--- config.mk ---
export PLATFORM = asap7
export DESIGN_NAME = if_fetch_stage
export DESIGN_NICKNAME = d
export VERILOG_FILES = /design/src/rtl/if_fetch_stage.sv
export SDC_FILE = /design/constraint.sdc
export NUM_CORES = 1
export LEC_CHECK = 0
export BUFFER_PORTS_ARGS = -buffer_cell BUFx2_ASAP7_75t_R
export CORE_MARGIN = 1
export CORE_UTILIZATION = 55
export CORNER = TC
export CTS_CLUSTER_DIAMETER = 20
export DETAILED_ROUTE_END_ITERATION = 16
export PLACE_DENSITY = 0.8
export RECOVER_POWER = 50
export SYNTH_ARGS = -nofsm -noshare
export SYNTH_HDL_FRONTEND = slang
export SYNTH_SLANG_ARGS = --single-unit
--- constraint.sdc ---
# times in ps, capacitances in fF
create_clock -name clk -period 360 [get_ports clk]
set_input_delay 0 -clock clk [delete_from_list [all_inputs] [get_ports clk]]
set_output_delay 0 -clock clk [all_outputs]
set_load 2 [all_outputs]
--- src/rtl/if_fetch_stage.sv ---
// Instruction-fetch stage with IF/ID register: owns the PC, keeps one read outstanding
// to instruction memory, and squashes wrong-path words when EX redirects.
module if_fetch_stage #(
  parameter logic [15:0] RESET_PC = 16'h0000,
  parameter logic [15:0] NOP_WORD = 16'h0000
) (
  input  logic        clk,
  input  logic        reset_n,
  input  logic        load,
  input  logic        pc_mux_not_zero,
  input  logic [15:0] redirect_target,
  input  logic        imem_resp,
  input  logic [15:0] imem_rdata,
  output logic        imem_read,
  output logic [15:0] imem_address,
  output logic [15:0] if_id_pc_out,
  output logic [15:0] if_id_ir_out,
  output logic [3:0]  if_id_opcode_out,
  output logic        if_id_valid_out
);

  typedef enum logic [1:0] {FETCH, SQUASH, HOLD} state_t;

  state_t      state;
  logic [15:0] pc, tgt, hold_word;
  logic [15:0] pc_inc, tgt_even;

  assign pc_inc   = pc + 16'd2;
  assign tgt_even = {redirect_target[15:1], 1'b0};

  // Reset gates the request so an in-flight read is dropped the instant reset asserts.
  assign imem_read        = reset_n & (state != HOLD);
  assign imem_address     = pc;
  assign if_id_opcode_out = if_id_ir_out[15:12];

  always_ff @(posedge clk or negedge reset_n) begin
    if (!reset_n) begin
      state           <= FETCH;
      pc              <= RESET_PC;
      tgt             <= RESET_PC;
      hold_word       <= NOP_WORD;
      if_id_pc_out    <= 16'h0000;
      if_id_ir_out    <= NOP_WORD;
      if_id_valid_out <= 1'b0;
    end else begin
      case (state)
        FETCH: begin
          if (pc_mux_not_zero) begin
            if (imem_resp) pc <= tgt_even;
            else begin
              tgt   <= tgt_even;
              state <= SQUASH;
            end
          end else if (imem_resp) begin
            if (load) pc <= pc_inc;
            else begin
              hold_word <= imem_rdata;
              state     <= HOLD;
            end
          end
        end
        SQUASH: begin
          // The stale read must complete before the target can be requested.
          if (imem_resp) begin
            pc    <= pc_mux_not_zero ? tgt_even : tgt;
            state <= FETCH;
          end else if (pc_mux_not_zero) tgt <= tgt_even;
        end
        HOLD: begin
          if (pc_mux_not_zero) begin
            pc    <= tgt_even;
            state <= FETCH;
          end else if (load) begin
            pc    <= pc_inc;
            state <= FETCH;
          end
        end
        default: state <= FETCH;
      endcase

      if (pc_mux_not_zero) begin
        if_id_valid_out <= 1'b0;
        if_id_ir_out    <= NOP_WORD;
      end else if (load) begin
        if (state == FETCH && imem_resp) begin
          if_id_valid_out <= 1'b1;
          if_id_ir_out    <= imem_rdata;
          if_id_pc_out    <= pc_inc;
        end else if (state == HOLD) begin
          if_id_valid_out <= 1'b1;
          if_id_ir_out    <= hold_word;
          if_id_pc_out    <= pc_inc;
        end else begin
          if_id_valid_out <= 1'b0;
          if_id_ir_out    <= NOP_WORD;
        end
      end
    end
  end

endmodule

### Yosys cells after proc, flatten, opt, wreduce, memory -nomap -nowiden

Index checks and enable logic that the tools add are counted.

| storage, ports and cells | value |
|---|---|
| bits in registers | 83 |
| input bits | 37 |
| output and inout bits | 54 |
| logic and storage cells | 64 |

| operators by class | value |
|---|---|
| add/sub/neg operators | 1 |
| equal/unequal tests | 12 |
| mux-type cells | 30 |
| bitwise operators | 3 |
| reduce and logical (&&, ||, !) cells | 11 |

Operators by type and width:

| kind | number |
|---|---|
| $mux 16 | 16 |
| $pmux 16 s3 | 1 |
| $pmux 16 s2 | 1 |
| $add 16x2->16 const B | 1 |
| $mux 2 | 7 |
| $ne 2x2->1 const B | 6 |
| $ne 3x3->1 const B | 4 |
| $reduce_and 4->1 | 2 |
| $pmux 2 s3 | 1 |
| $reduce_and 3->1 | 2 |
| $reduce_bool 2->1 | 3 |
| $reduce_and 5->1 | 1 |
| $mux 1 | 4 |
| $reduce_bool 3->1 | 1 |
| $eq 2x1->1 const B | 1 |
| $eq 2x2->1 const B | 1 |
| $logic_not 2->1 | 1 |
| $not 1->1 | 2 |
| $and 1x1->1 | 1 |
| $logic_and 1x1->1 | 1 |

### Depth between registers and ports, before layout

Gate-level depths: netlist of the first run.

| depth | value |
|---|---|
| word-level depth | 5 |
| mapped depth | 8 |

### Worst setup path before layout of the first run

Ideal clock, no wire load.

| path | value |
|---|---|
| path kind | register -> register |
| start | register pc[4], in the netlist imem_address[4] |
| end | register pc[15], in the netlist imem_address[15] |
| arrival time | 318.7 ps |
| data required time | 332.8 ps |
| path slack | 14.1 ps |
| cell stages (with the launch flop) | 7 |
| path buffers | 1 |
| clock period less this slack | 345.9 ps |
| cells stage by stage | DFFASRHQNx1 -> OR5x1 -> OR4x1 -> BUFx6f -> OR5x1 -> OA211x2 -> OAI22x1 |

| on the way | value |
|---|---|
| longest elaborated chain between the ends | 5 |
| elaborated cells on any way between the ends | 6 |
| classes of those cells | 1 x add/sub; 5 x mux |

Ends and longest elaborated chain:

| what | RTL line | text |
|---|---|---|
| start: declaration | 25 | `logic [15:0] pc, tgt, hold_word;` |
| start signal: assignment | 49 | `if (imem_resp) pc <= tgt_even;` |
| start signal: assignment | 55 | `if (load) pc <= pc_inc;` |
| start signal: assignment | 65 | `pc <= pc_mux_not_zero ? tgt_even : tgt;` |
| $add 16x2->16 (*) | 28 | `assign pc_inc = pc + 16'd2;` |
| $mux 16 (*) | 55, 73 |  |
| $mux 16 | 54 | `end else if (imem_resp) begin` |
| $mux 16 | 48 | `if (pc_mux_not_zero) begin` |
| $pmux 16 s3 (*) | 46 | `case (state)` |

Every way passes the cells marked *; elsewhere a longest branch is shown, timed or not. The select of a mux whose other input is x is not followed.
A chain may end at the register's enable or synchronous reset.

### Final worst setup path of the first run

| path | value |
|---|---|
| start | register pc[5], in the netlist imem_address[5] |
| end | register pc[15], in the netlist imem_address[15] |

The elaborated chain is that of the path after synthesis.

==> results by group, run 1 <==
Run status
  – Run status: complete, no violations

Die
  – Row count: 39
  – Core outline area: 113 um2
  – Initial Utilization: 0.567
  – Die width: 12.8 um
  – I/O pin cnt: 91
  – Height of the die: 12.8 um
  – Die Area: 164 um2

Detailed routing
  – Vias: 5259
  – Via/cell ratio: 6.54
  – Initial DRC Count: 143
  – Drt total wl: 1.38 mm
  – Pre-antenna DRT Iters: 5
  – DRC viols: 0
  – Routed Antenna Nets: 0
  – WL/cell: 1.72 um

Worst setup path
  – CP max FO: 9
  – CP top delay family: simple AND/OR/NAND/NOR gates
  – Cell Chain, Critical Path: OR5x1 > OR4x1 > OR5x1 > OA211x2 > OAI22x1
  – Setup Crit Path Kind: flip-flop to flip-flop
  – Crit-path most repeated cell: OR5x1
  – CP max stage cell: OR5x1
  – Worst Path Arrival: 373 ps
  – Startpoint types: flip-flop
  – Worst Path Required: 404 ps
  – Critical Path Source: imem_address[5]$_DFFE_PN0P_
  – Buf/Inv on CP: 0
  – CP Capture Type: flip-flop
  – Slowest stage delay, CP: 70 ps
  – RR Startpoint: imem_address[5]$_DFFE_PN0P_

Synthesis
  – Synth Instances: 455
  – Main synth FF type: DFFASRHQNx1
  – Yosys top cell by area: DFFASRHQNx1
  – Seq/Total Area, Yosys: 0.491
  – Most numerous cell in the Yosys netlist: DFFASRHQNx1
  – Average size of a mapped cell: 0.141 um2
  – Mapped cell area: 64.1 um2
  – Top cell type's share of synthesized area: 0.491
  – Synth cell count leaders: DFFASRHQNx1, INVx1, AO21x1
  – Async S/R FF share, synth: 1.00
  – Synth area leaders: DFFASRHQNx1, AO21x1, NAND2x1, INVx1, OA21x2
  – Synth Warn #: 1
  – Synth Register Bits: 83
  – Count of different cell masters after synthesis: 29

STA
  – Fin crit share: 0.914
  – Actual slew at the worst max-slew pin: 253 ps
  – RSZ-0062 raised after global routing: no
  – Setup violators final: 0
  – Fmax: 3040 MHz
  – Clk_skew: 4.28 ps
  – Hold Fails Final Rpt: 0
  – Pins Over Slew Limit: 0
  – Slew HR: 0.208
  – Min Clock Period, post-route: 329 ps
  – Setup TNS: 0 ps

Global routing
  – Grt M2 use: 0.245
  – Most used routing layer: M2
  – First-pass GRT wire length: 2.27 mm
  – Pin count of the biggest net entering global routing: 55
  – Routing usage on M3: 0.212
  – Global-route usage over all layers: 0.106
  – Grt ovf: 0
  – Vias in the first global route: 4883
  – Grt M4 use: 0.0236

Place
  – Port buffer count: 89
  – Dpl hpwl: 922 um
  – Gp weighted congestion: 0.553

Clocking
  – Sink Count: 83
  – CTS Buffer Depth: 2
  – Clock latency on the worst-skew pair: 65 ps
  – Total CTS buffers: 9
  – H-tree depth: 3
  – CTS tree: done
  – Setup bufs post-CTS: 0
  – Clock root cell: BUFx4
  – Worst-path clk slew: 26 ps

Job
  – Max Cap Violations: 0

Power and ir drop
  – Worst vdd ir: 0.00532 V
  – PwrDens: 9550 mW/mm2
  – Leakage: 56.0 nW
  – Total Power: 806 uW

Finish
  – Post-layout util: 0.746
  – Diodes inserted: 0
  – Area Growth Syn to Fin: 31.6%
  – Nets@finish: 758
  – Share of cells above drive strength 1: 0.391

Hold path
  – Tightest Hold Check Type: primary input to flip-flop
  – Worst hold path startpoint: redirect_target[7]
==> path summary, 6_finish.rpt <==
kind	slack [ps]	end	cells past startpoint
setup / recovery	31	imem_address[15]$_DFFE_PN0P_	5
setup reg to reg	31	imem_address[15]$_DFFE_PN0P_	5
min in group asynchronous	45	hold_word[6]$_DFFE_PN0P_	5
hold / removal	4	imem_address[7]$_DFFE_PN0P_	4
max in group asynchronous	178	if_id_ir_out[0]$_DFFE_PN0P_	6
hold reg to reg	56	if_id_pc_out[11]$_DFFE_PN0P_	1
==> per-layer routing <==
metal / vias to the layer above / wire length [um] / share of wire
M2: 2790 / 471 / 0.34
M5: 2 / 55 / 0.040
M1: 1961 / - / -
M3: 441 / 669 / 0.48
M6: 0 / 3 / 0.0022
M7: - / 0 / 0
M4: 65 / 183 / 0.13
==> what timing repair did <==
item	CTS	global route
hold buffers	99	0
gates resized for setup	0	0
endpoints found under the hold margin	152	0
==> kinds of logic after synthesis <==
kind of cell,share of synthesized area
DFF,0.491
AOI/OAI and AO/OA,0.233
buffers and inverters,0.0852
other,0.000682
xor gates and xnor gates,0.0102
and+or+nand+nor,0.180
==> through the flow <==
step,area (um2),setup WS (ps),hold slack (ps),instances
floorplan,67.7,14.1,-21.2,537
global placement,75.6,38.5,26.2,689
detailed placement,75.6,36.1,26.7,689
CTS,84.5,31.6,1.30,804
global route,84.4,22.3,1.31,804
finish,84.4,31.0,3.96,804
==> registers in the layout, indices dropped and copies added (netlist names) <==
name / count
if_id_ir_out: 16
if_id_valid_out: 1
tgt: 16
state: 2
if_id_pc_out: 16
imem_address: 16
hold_word: 16
==> power breakdown <==
group / leakage [nW] / internal (mW) / switching [mW]
combinational: 40.1 / 0.158 / 0.154
clock: 1.92 / 0.0641 / 0.0991
sequential: 14.0 / 0.293 / 0.0381
total: 56.0 / 0.515 / 0.291
==> layout make-up <==
class / instances / area [um2]
Inverter: 70 / 3.06
Timing Repair Buffer: 205 / 15.2
Tie cell: 83 / 3.63
Fill cell: 575 / 28.8
Multi-Input combinational cell: 269 / 27.2
Clock inverter: 5 / 0.452
Sequential cell: 83 / 31.5
Tap cell: 78 / 2.27
Clock buffer: 11 / 1.17
==> worst register-to-register path, delay by kind of cell (launching register included) <==
family          cells  stage delay [ps]
simple gates        3              191
flops               1               64
compound gates      2               54
==> cells in the final DEF, fill, tap and decap left out, types with 15 or more instances in the layout <==
cell and instances:
NAND2x1 37, INVx1 70, TIEHIx1 83, NOR2x1 29
AND2x2 16, BUFx2 190, OA21x2 27, AO21x1 52
BUFx3 16, OAI22x1 17, DFFASRHQNx1 83, OR3x1 15
AND3x1 17
(Power assumes the default switching activity.)
==> run 2, diff against run 1 <==
--- a/config.mk
+++ b/config.mk
@@ -11,6 +11,7 @@
 export CORNER = TC
 export CTS_CLUSTER_DIAMETER = 20
 export DETAILED_ROUTE_END_ITERATION = 16
+export MAX_ROUTING_LAYER = M5
 export PLACE_DENSITY = 0.8
 export RECOVER_POWER = 50
 export SYNTH_ARGS = -nofsm -noshare
==> run 2 against run 1 <==
Net effect:
- clock power rose by 7%
- total power rose by 1.5%
- first-iteration DRC count rose by 25%
- sequential cell count did not move
- register-to-register slack got worse by 3 ps
- global-route usage rose by 3.1 points
- cell count rose by 0.25%
- count of clock-buffer cells in the layout rose by 2
- die area did not move
- critical path type unchanged
- cell area rose by 0.36%
- sequential power barely moved
- setup slack got worse by 2.9 ps
==> results by group, run 2 (synthesized netlist as in run 1, its figures left out) <==
STA
  – Fmax: 3010 MHz
  – Actual slew at the worst max-slew pin: 319 ps
  – Fin crit share: 0.922
  – Setup violators final: 0
  – Hold Fails Final Rpt: 0
  – Setup TNS: 0 ps
  – Pins Over Slew Limit: 0
  – Slew HR: 0.00338
  – Clk_skew: 5.59 ps
  – RSZ-0062 raised after global routing: no
  – Min Clock Period, post-route: 332 ps

Worst setup path
  – Buf/Inv on CP: 0
  – Cell Chain, Critical Path: OR5x1 > OR4x1 > OR5x1 > OA211x2 > OAI22x1
  – RR Startpoint: imem_address[5]$_DFFE_PN0P_
  – Crit-path most repeated cell: OR5x1
  – R2r endpoint: imem_address[15]$_DFFE_PN0P_
  – Slowest stage delay, CP: 70 ps
  – Startpoint types: flip-flop
  – R2r setup slk: 28 ps
  – CP Capture Type: flip-flop
  – CP top delay family: simple AND/OR/NAND/NOR gates
  – CP max FO: 9
  – R2R depth: 5
  – Worst Path Required: 404 ps
  – CP max stage cell: OR5x1
  – Setup Crit Path Kind: flip-flop to flip-flop
  – Worst Path Arrival: 376 ps

Detailed routing
  – Drt total wl: 1.36 mm
  – DRC viols: 0
  – Routed Antenna Nets: 0
  – Via/cell ratio: 6.44
  – WL/cell: 1.69 um
  – Initial DRC Count: 179
  – Pre-antenna DRT Iters: 4
  – Vias: 5187

Hold path
  – Hold Path Depth: 5
  – Worst Hold End: tgt[5]$_DFFE_PN0P_
  – Worst hold path startpoint: redirect_target[5]
  – Tightest Hold Check Type: primary input to flip-flop

Finish
  – Seq. cell area: 31.5 um2
  – Share of cells above drive strength 1: 0.393
  – Area Growth Syn to Fin: 32.1%
  – Post-layout util: 0.748
  – Nets@finish: 760
  – Area of the multi-input gates: 27.2 um2
  – Most common cell after layout, fill and taps aside: BUFx2
  – Diodes inserted: 0
  – Most frequent cells in the layout: BUFx2, DFFASRHQNx1, TIEHIx1
  – # fillers: 597

Clocking
  – Clock root cell: BUFx4
  – Setup bufs post-CTS: 0
  – Worst-path clk slew: 28 ps
  – Sink Count: 83
  – CTS tree: done
  – Total CTS buffers: 9
  – CTS Buffer Depth: 2
  – Clock latency on the worst-skew pair: 66 ps
  – H-tree depth: 3

Power and ir drop
  – Leakage: 56.4 nW
  – Worst vdd ir: 0.00555 V
  – PwrDens: 9660 mW/mm2

Die
  – I/O pin cnt: 91
  – Core outline area: 113 um2
  – Initial Utilization: 0.567
  – Die width: 12.8 um
  – Die Area: 164 um2
  – Row count: 39
  – Height of the die: 12.8 um

Global routing
  – Global-route usage over all layers: 0.137
  – Pin count of the biggest net entering global routing: 70
  – Most used routing layer: M2
  – Vias in the first global route: 4826
  – Grt M4 use: 0.0248
  – Grt M2 use: 0.254
  – Routing usage on M3: 0.204
  – First-pass GRT wire length: 2.25 mm
  – Grt ovf: 0

Place
  – Dpl hpwl: 932 um
  – Gp weighted congestion: 0.613
  – Port buffer count: 89

Job
  – Max Cap Violations: 0

Run status
  – Run status: complete, no violations
[run 2: worst max-delay path by stage]
stage,from,end,slack (ps),cells past startpoint
5_1_grt,imem_address[5]$_DFFE_PN0P_,imem_address[15]$_DFFE_PN0P_,19,5
4_1_cts,imem_address[5]$_DFFE_PN0P_,imem_address[15]$_DFFE_PN0P_,30,5
6_report,imem_address[5]$_DFFE_PN0P_,imem_address[15]$_DFFE_PN0P_,28,5
3_5_place_dp,imem_address[5]$_DFFE_PN0P_,imem_address[15]$_DFFE_PN0P_,35,5
3_3_place_gp,imem_address[5]$_DFFE_PN0P_,imem_address[15]$_DFFE_PN0P_,38,5
2_1_floorplan,imem_address[4]$_DFFE_PN0P_,imem_address[15]$_DFFE_PN0P_,14,6
[run 2: where the power goes]
group | switching (mW) | internal, mW
sequential | 0.0384 | 0.293
combinational | 0.154 | 0.158
clock | 0.0937 | 0.0813
[run 2: worst register-to-register path, stage by stage, from the launching register on]
cell and delay [ps]:
DFFASRHQNx1 65, OR5x1 55, OR4x1 66, OR5x1 71
OA211x2 40, OAI22x1 13
[run 2: timing repair]
action / CTS / global route
endpoints found under the setup margin: 0 / 0
gates resized for setup: 0 / 0
hold endpoints to repair: 152 / 2
hold buffers: 99 / 2
[run 2: layout make-up]
class / count / share of cell area
tie cells: 83 / 0.0429
multi-input cells: 269 / 0.321
repair buffers: 207 / 0.181
clock inverters: 3 / 0.00275
clock buffers: 13 / 0.0182
flip-flops and latches: 83 / 0.371
well taps: 78 / 0.0269
inverters: 70 / 0.0362
[run 2: routing by layer]
metal,routed length [um],share of wire,up-vias
M7,0,0,-
M6,0,0,0
M5,54,0.040,0
M4,156,0.11,69
M3,665,0.49,366
M2,485,0.36,2787
M1,-,-,1965
[run 2: through the flow]
stage                     instance area, um2  instances  setup WS, ps  power, mW  hold WS, ps
after CTS                               84.6        804          30.4      0.817       0.0877
after detailed placement                75.6        689          35.3      0.617         26.6
after global routing                    84.7        806          18.6      0.848        0.538
final                                   84.7        806          28.1      0.818         2.46
after global placement                  75.6        689          38.5      0.611         26.2
after floorplan                         67.7        537          14.1      0.533        -21.2
==> run 3, diff against run 2 <==
--- a/config.mk
+++ b/config.mk
@@ -9,6 +9,7 @@
 export CORE_MARGIN = 1
 export CORE_UTILIZATION = 55
 export CORNER = TC
+export CTS_BUF_LIST = BUFx8_ASAP7_75t_R
 export CTS_CLUSTER_DIAMETER = 20
 export DETAILED_ROUTE_END_ITERATION = 16
 export MAX_ROUTING_LAYER = M5
==> run 3 against run 2 <==
Net effect:
- the flow now finishes with violations (max-slew violations)
- core utilization shrank 2.0 points
- clock skew shrank 2.4 ps
- cell area shrank 2.6%
- setup slack gained 3.8 ps
- critical endpoint unchanged
==> results by group, run 3 (synthesized netlist as in run 1, its figures left out) <==
Run status
  – Run status: finished, violations left
  – Failing checks: max-slew violations

Clocking
  – CTS Buffer Depth: 2
  – Sink Count: 83
  – Setup bufs post-CTS: 0
  – Clock latency on the worst-skew pair: 54 ps
  – Total CTS buffers: 9
  – Post_cts resized: 0
  – CTS Hold Buffers Added: 62
  – Worst-path clk slew: 17 ps
  – Clock root cell: BUFx8
  – CTS tree: done
  – H-tree depth: 3

Global routing
  – Global-route usage over all layers: 0.132
  – Grt ovf: 0
  – First-pass GRT wire length: 2.16 mm
  – Pin count of the biggest net entering global routing: 85
  – Vias in the first global route: 4630

Detailed routing
  – Drt total wl: 1.31 mm
  – Via/cell ratio: 6.50
  – DRC viols: 0
  – Pre-antenna DRT Iters: 4
  – Vias: 4996
  – Initial DRC Count: 121
  – WL/cell: 1.71 um
  – Routed Antenna Nets: 0
  – WL M4: 145 um
  – M3 WL: 635 um
  – DRT M2 WL: 470 um

Finish
  – Seq. cell area: 31.5 um2
  – Area Growth Syn to Fin: 28.6%
  – Most common cell after layout, fill and taps aside: BUFx2
  – Area of the multi-input gates: 27.2 um2
  – Fin cells: 769
  – Nets@finish: 723
  – Share of cells above drive strength 1: 0.359
  – Most frequent cells in the layout: BUFx2, DFFASRHQNx1, TIEHIx1
  – # fillers: 615
  – Diodes inserted: 0

Worst setup path
  – CP Capture Type: flip-flop
  – Startpoint types: flip-flop
  – Worst Path Required: 392 ps
  – CP max FO: 9
  – Setup Crit Path Kind: flip-flop to flip-flop
  – Worst Path Arrival: 360 ps

Job
  – Max Cap Violations: 0

STA
  – Fin crit share: 0.911
  – Min Clock Period, post-route: 328 ps
  – Fmax: 3050 MHz
  – Setup violators final: 0
  – RSZ-0062 raised after global routing: no
  – Slew HR: -0.175
  – Actual slew at the worst max-slew pin: 376 ps
  – Clk_skew: 3.15 ps
  – Setup TNS: 0 ps
  – Pins Over Slew Limit: 85
  – Hold Fails Final Rpt: 0

Power and ir drop
  – Worst vdd ir: 0.00630 V
  – PwrDens: 10000 mW/mm2
  – Gate power share: 0.351
  – Net Sw Frac: 0.341
  – Design internal power: 545 uW
  – Sw Pwr: 282 uW
  – Total Power: 827 uW
  – Sequential share of power: 0.402
  – Power share of the clock group: 0.247
  – Leakage: 54.5 nW

Hold path
  – Tightest Hold Check Type: primary input to flip-flop

Place
  – Port buffer count: 89
  – Dpl hpwl: 932 um
  – Placed instance count: 689
  – Gp weighted congestion: 0.613

Die
  – Die width: 12.8 um
  – Core outline area: 113 um2
  – Initial Utilization: 0.567
  – Row count: 39
  – Die Area: 164 um2
  – Height of the die: 12.8 um
  – I/O pin cnt: 91
-- run 3: cell types whose count changed in the layout (fill, tap and decap cells not counted) --
cell    change
BUFx2      -38
BUFx4       -9
BUFx8       +9
BUFx10      -1
INVx1       +1
INVx2       +1
-- run 3: worst max-delay path: stages, from the launching register on --
cell and delay [ps]:
DFFASRHQNx1 62, OR5x1 55, OR4x1 66, OR5x1 70
OA211x2 40, OAI22x1 13
-- run 3: power groups by stage --
stage               Sequential, mW  Combinational (mW)  Clock [mW]
global route                 0.336               0.307       0.214
global placement             0.336               0.276           0
CTS                          0.332               0.291       0.206
detailed placement           0.337               0.279           0
floorplan                    0.336               0.196           0
finish                       0.333               0.291       0.204
-- run 3: final cells by class --
class | count | share of cell area
clock buffers | 11 | 0.0233
clock inverters | 5 | 0.00407
inverters | 70 | 0.0371
multi-input cells | 269 | 0.329
flip-flops and latches | 83 | 0.381
well taps | 78 | 0.0276
tie cells | 83 | 0.0440
repair buffers | 170 | 0.153
-- run 3: metal layers --
layer  global-route usage  vias up  share of wire
M3                  0.193      366           0.48
M2                  0.243     2669           0.36
M4                 0.0202       70           0.11
M1                      -     1891              -
M6                      -        0              0
M7                      -        -              0
M5                 0.0416        0          0.047
-- run 3: path summary, 6_finish.rpt --
path	slack [ps]	end	startpoint	depth (start not counted)
max	32	imem_address[15]$_DFFE_PN0P_	imem_address[5]$_DFFE_PN0P_	5
min	0.6	tgt[9]$_DFFE_PN0P_	redirect_target[9]	4
max in group asynchronous	211	if_id_pc_out[6]$_DFFE_PN0P_	reset_n	4
min in group asynchronous	67	hold_word[0]$_DFFE_PN0P_	reset_n	4
min reg2reg	56	if_id_ir_out[7]$_DFFE_PN0P_	if_id_ir_out[7]$_DFFE_PN0P_	1
max reg2reg	32	imem_address[15]$_DFFE_PN0P_	imem_address[5]$_DFFE_PN0P_	5
-- run 3: per-stage QoR --
stage	hold WS, ps	util	area [um2]	worst slack, ps
detailed placement	26.6	0.668	75.6	35.3
global route	0.136	0.729	82.5	22.6
CTS	0.244	0.728	82.4	33.3
global placement	26.2	0.668	75.6	38.5
floorplan	-21.2	-	67.7	14.1
finish	0.617	0.729	82.5	31.9
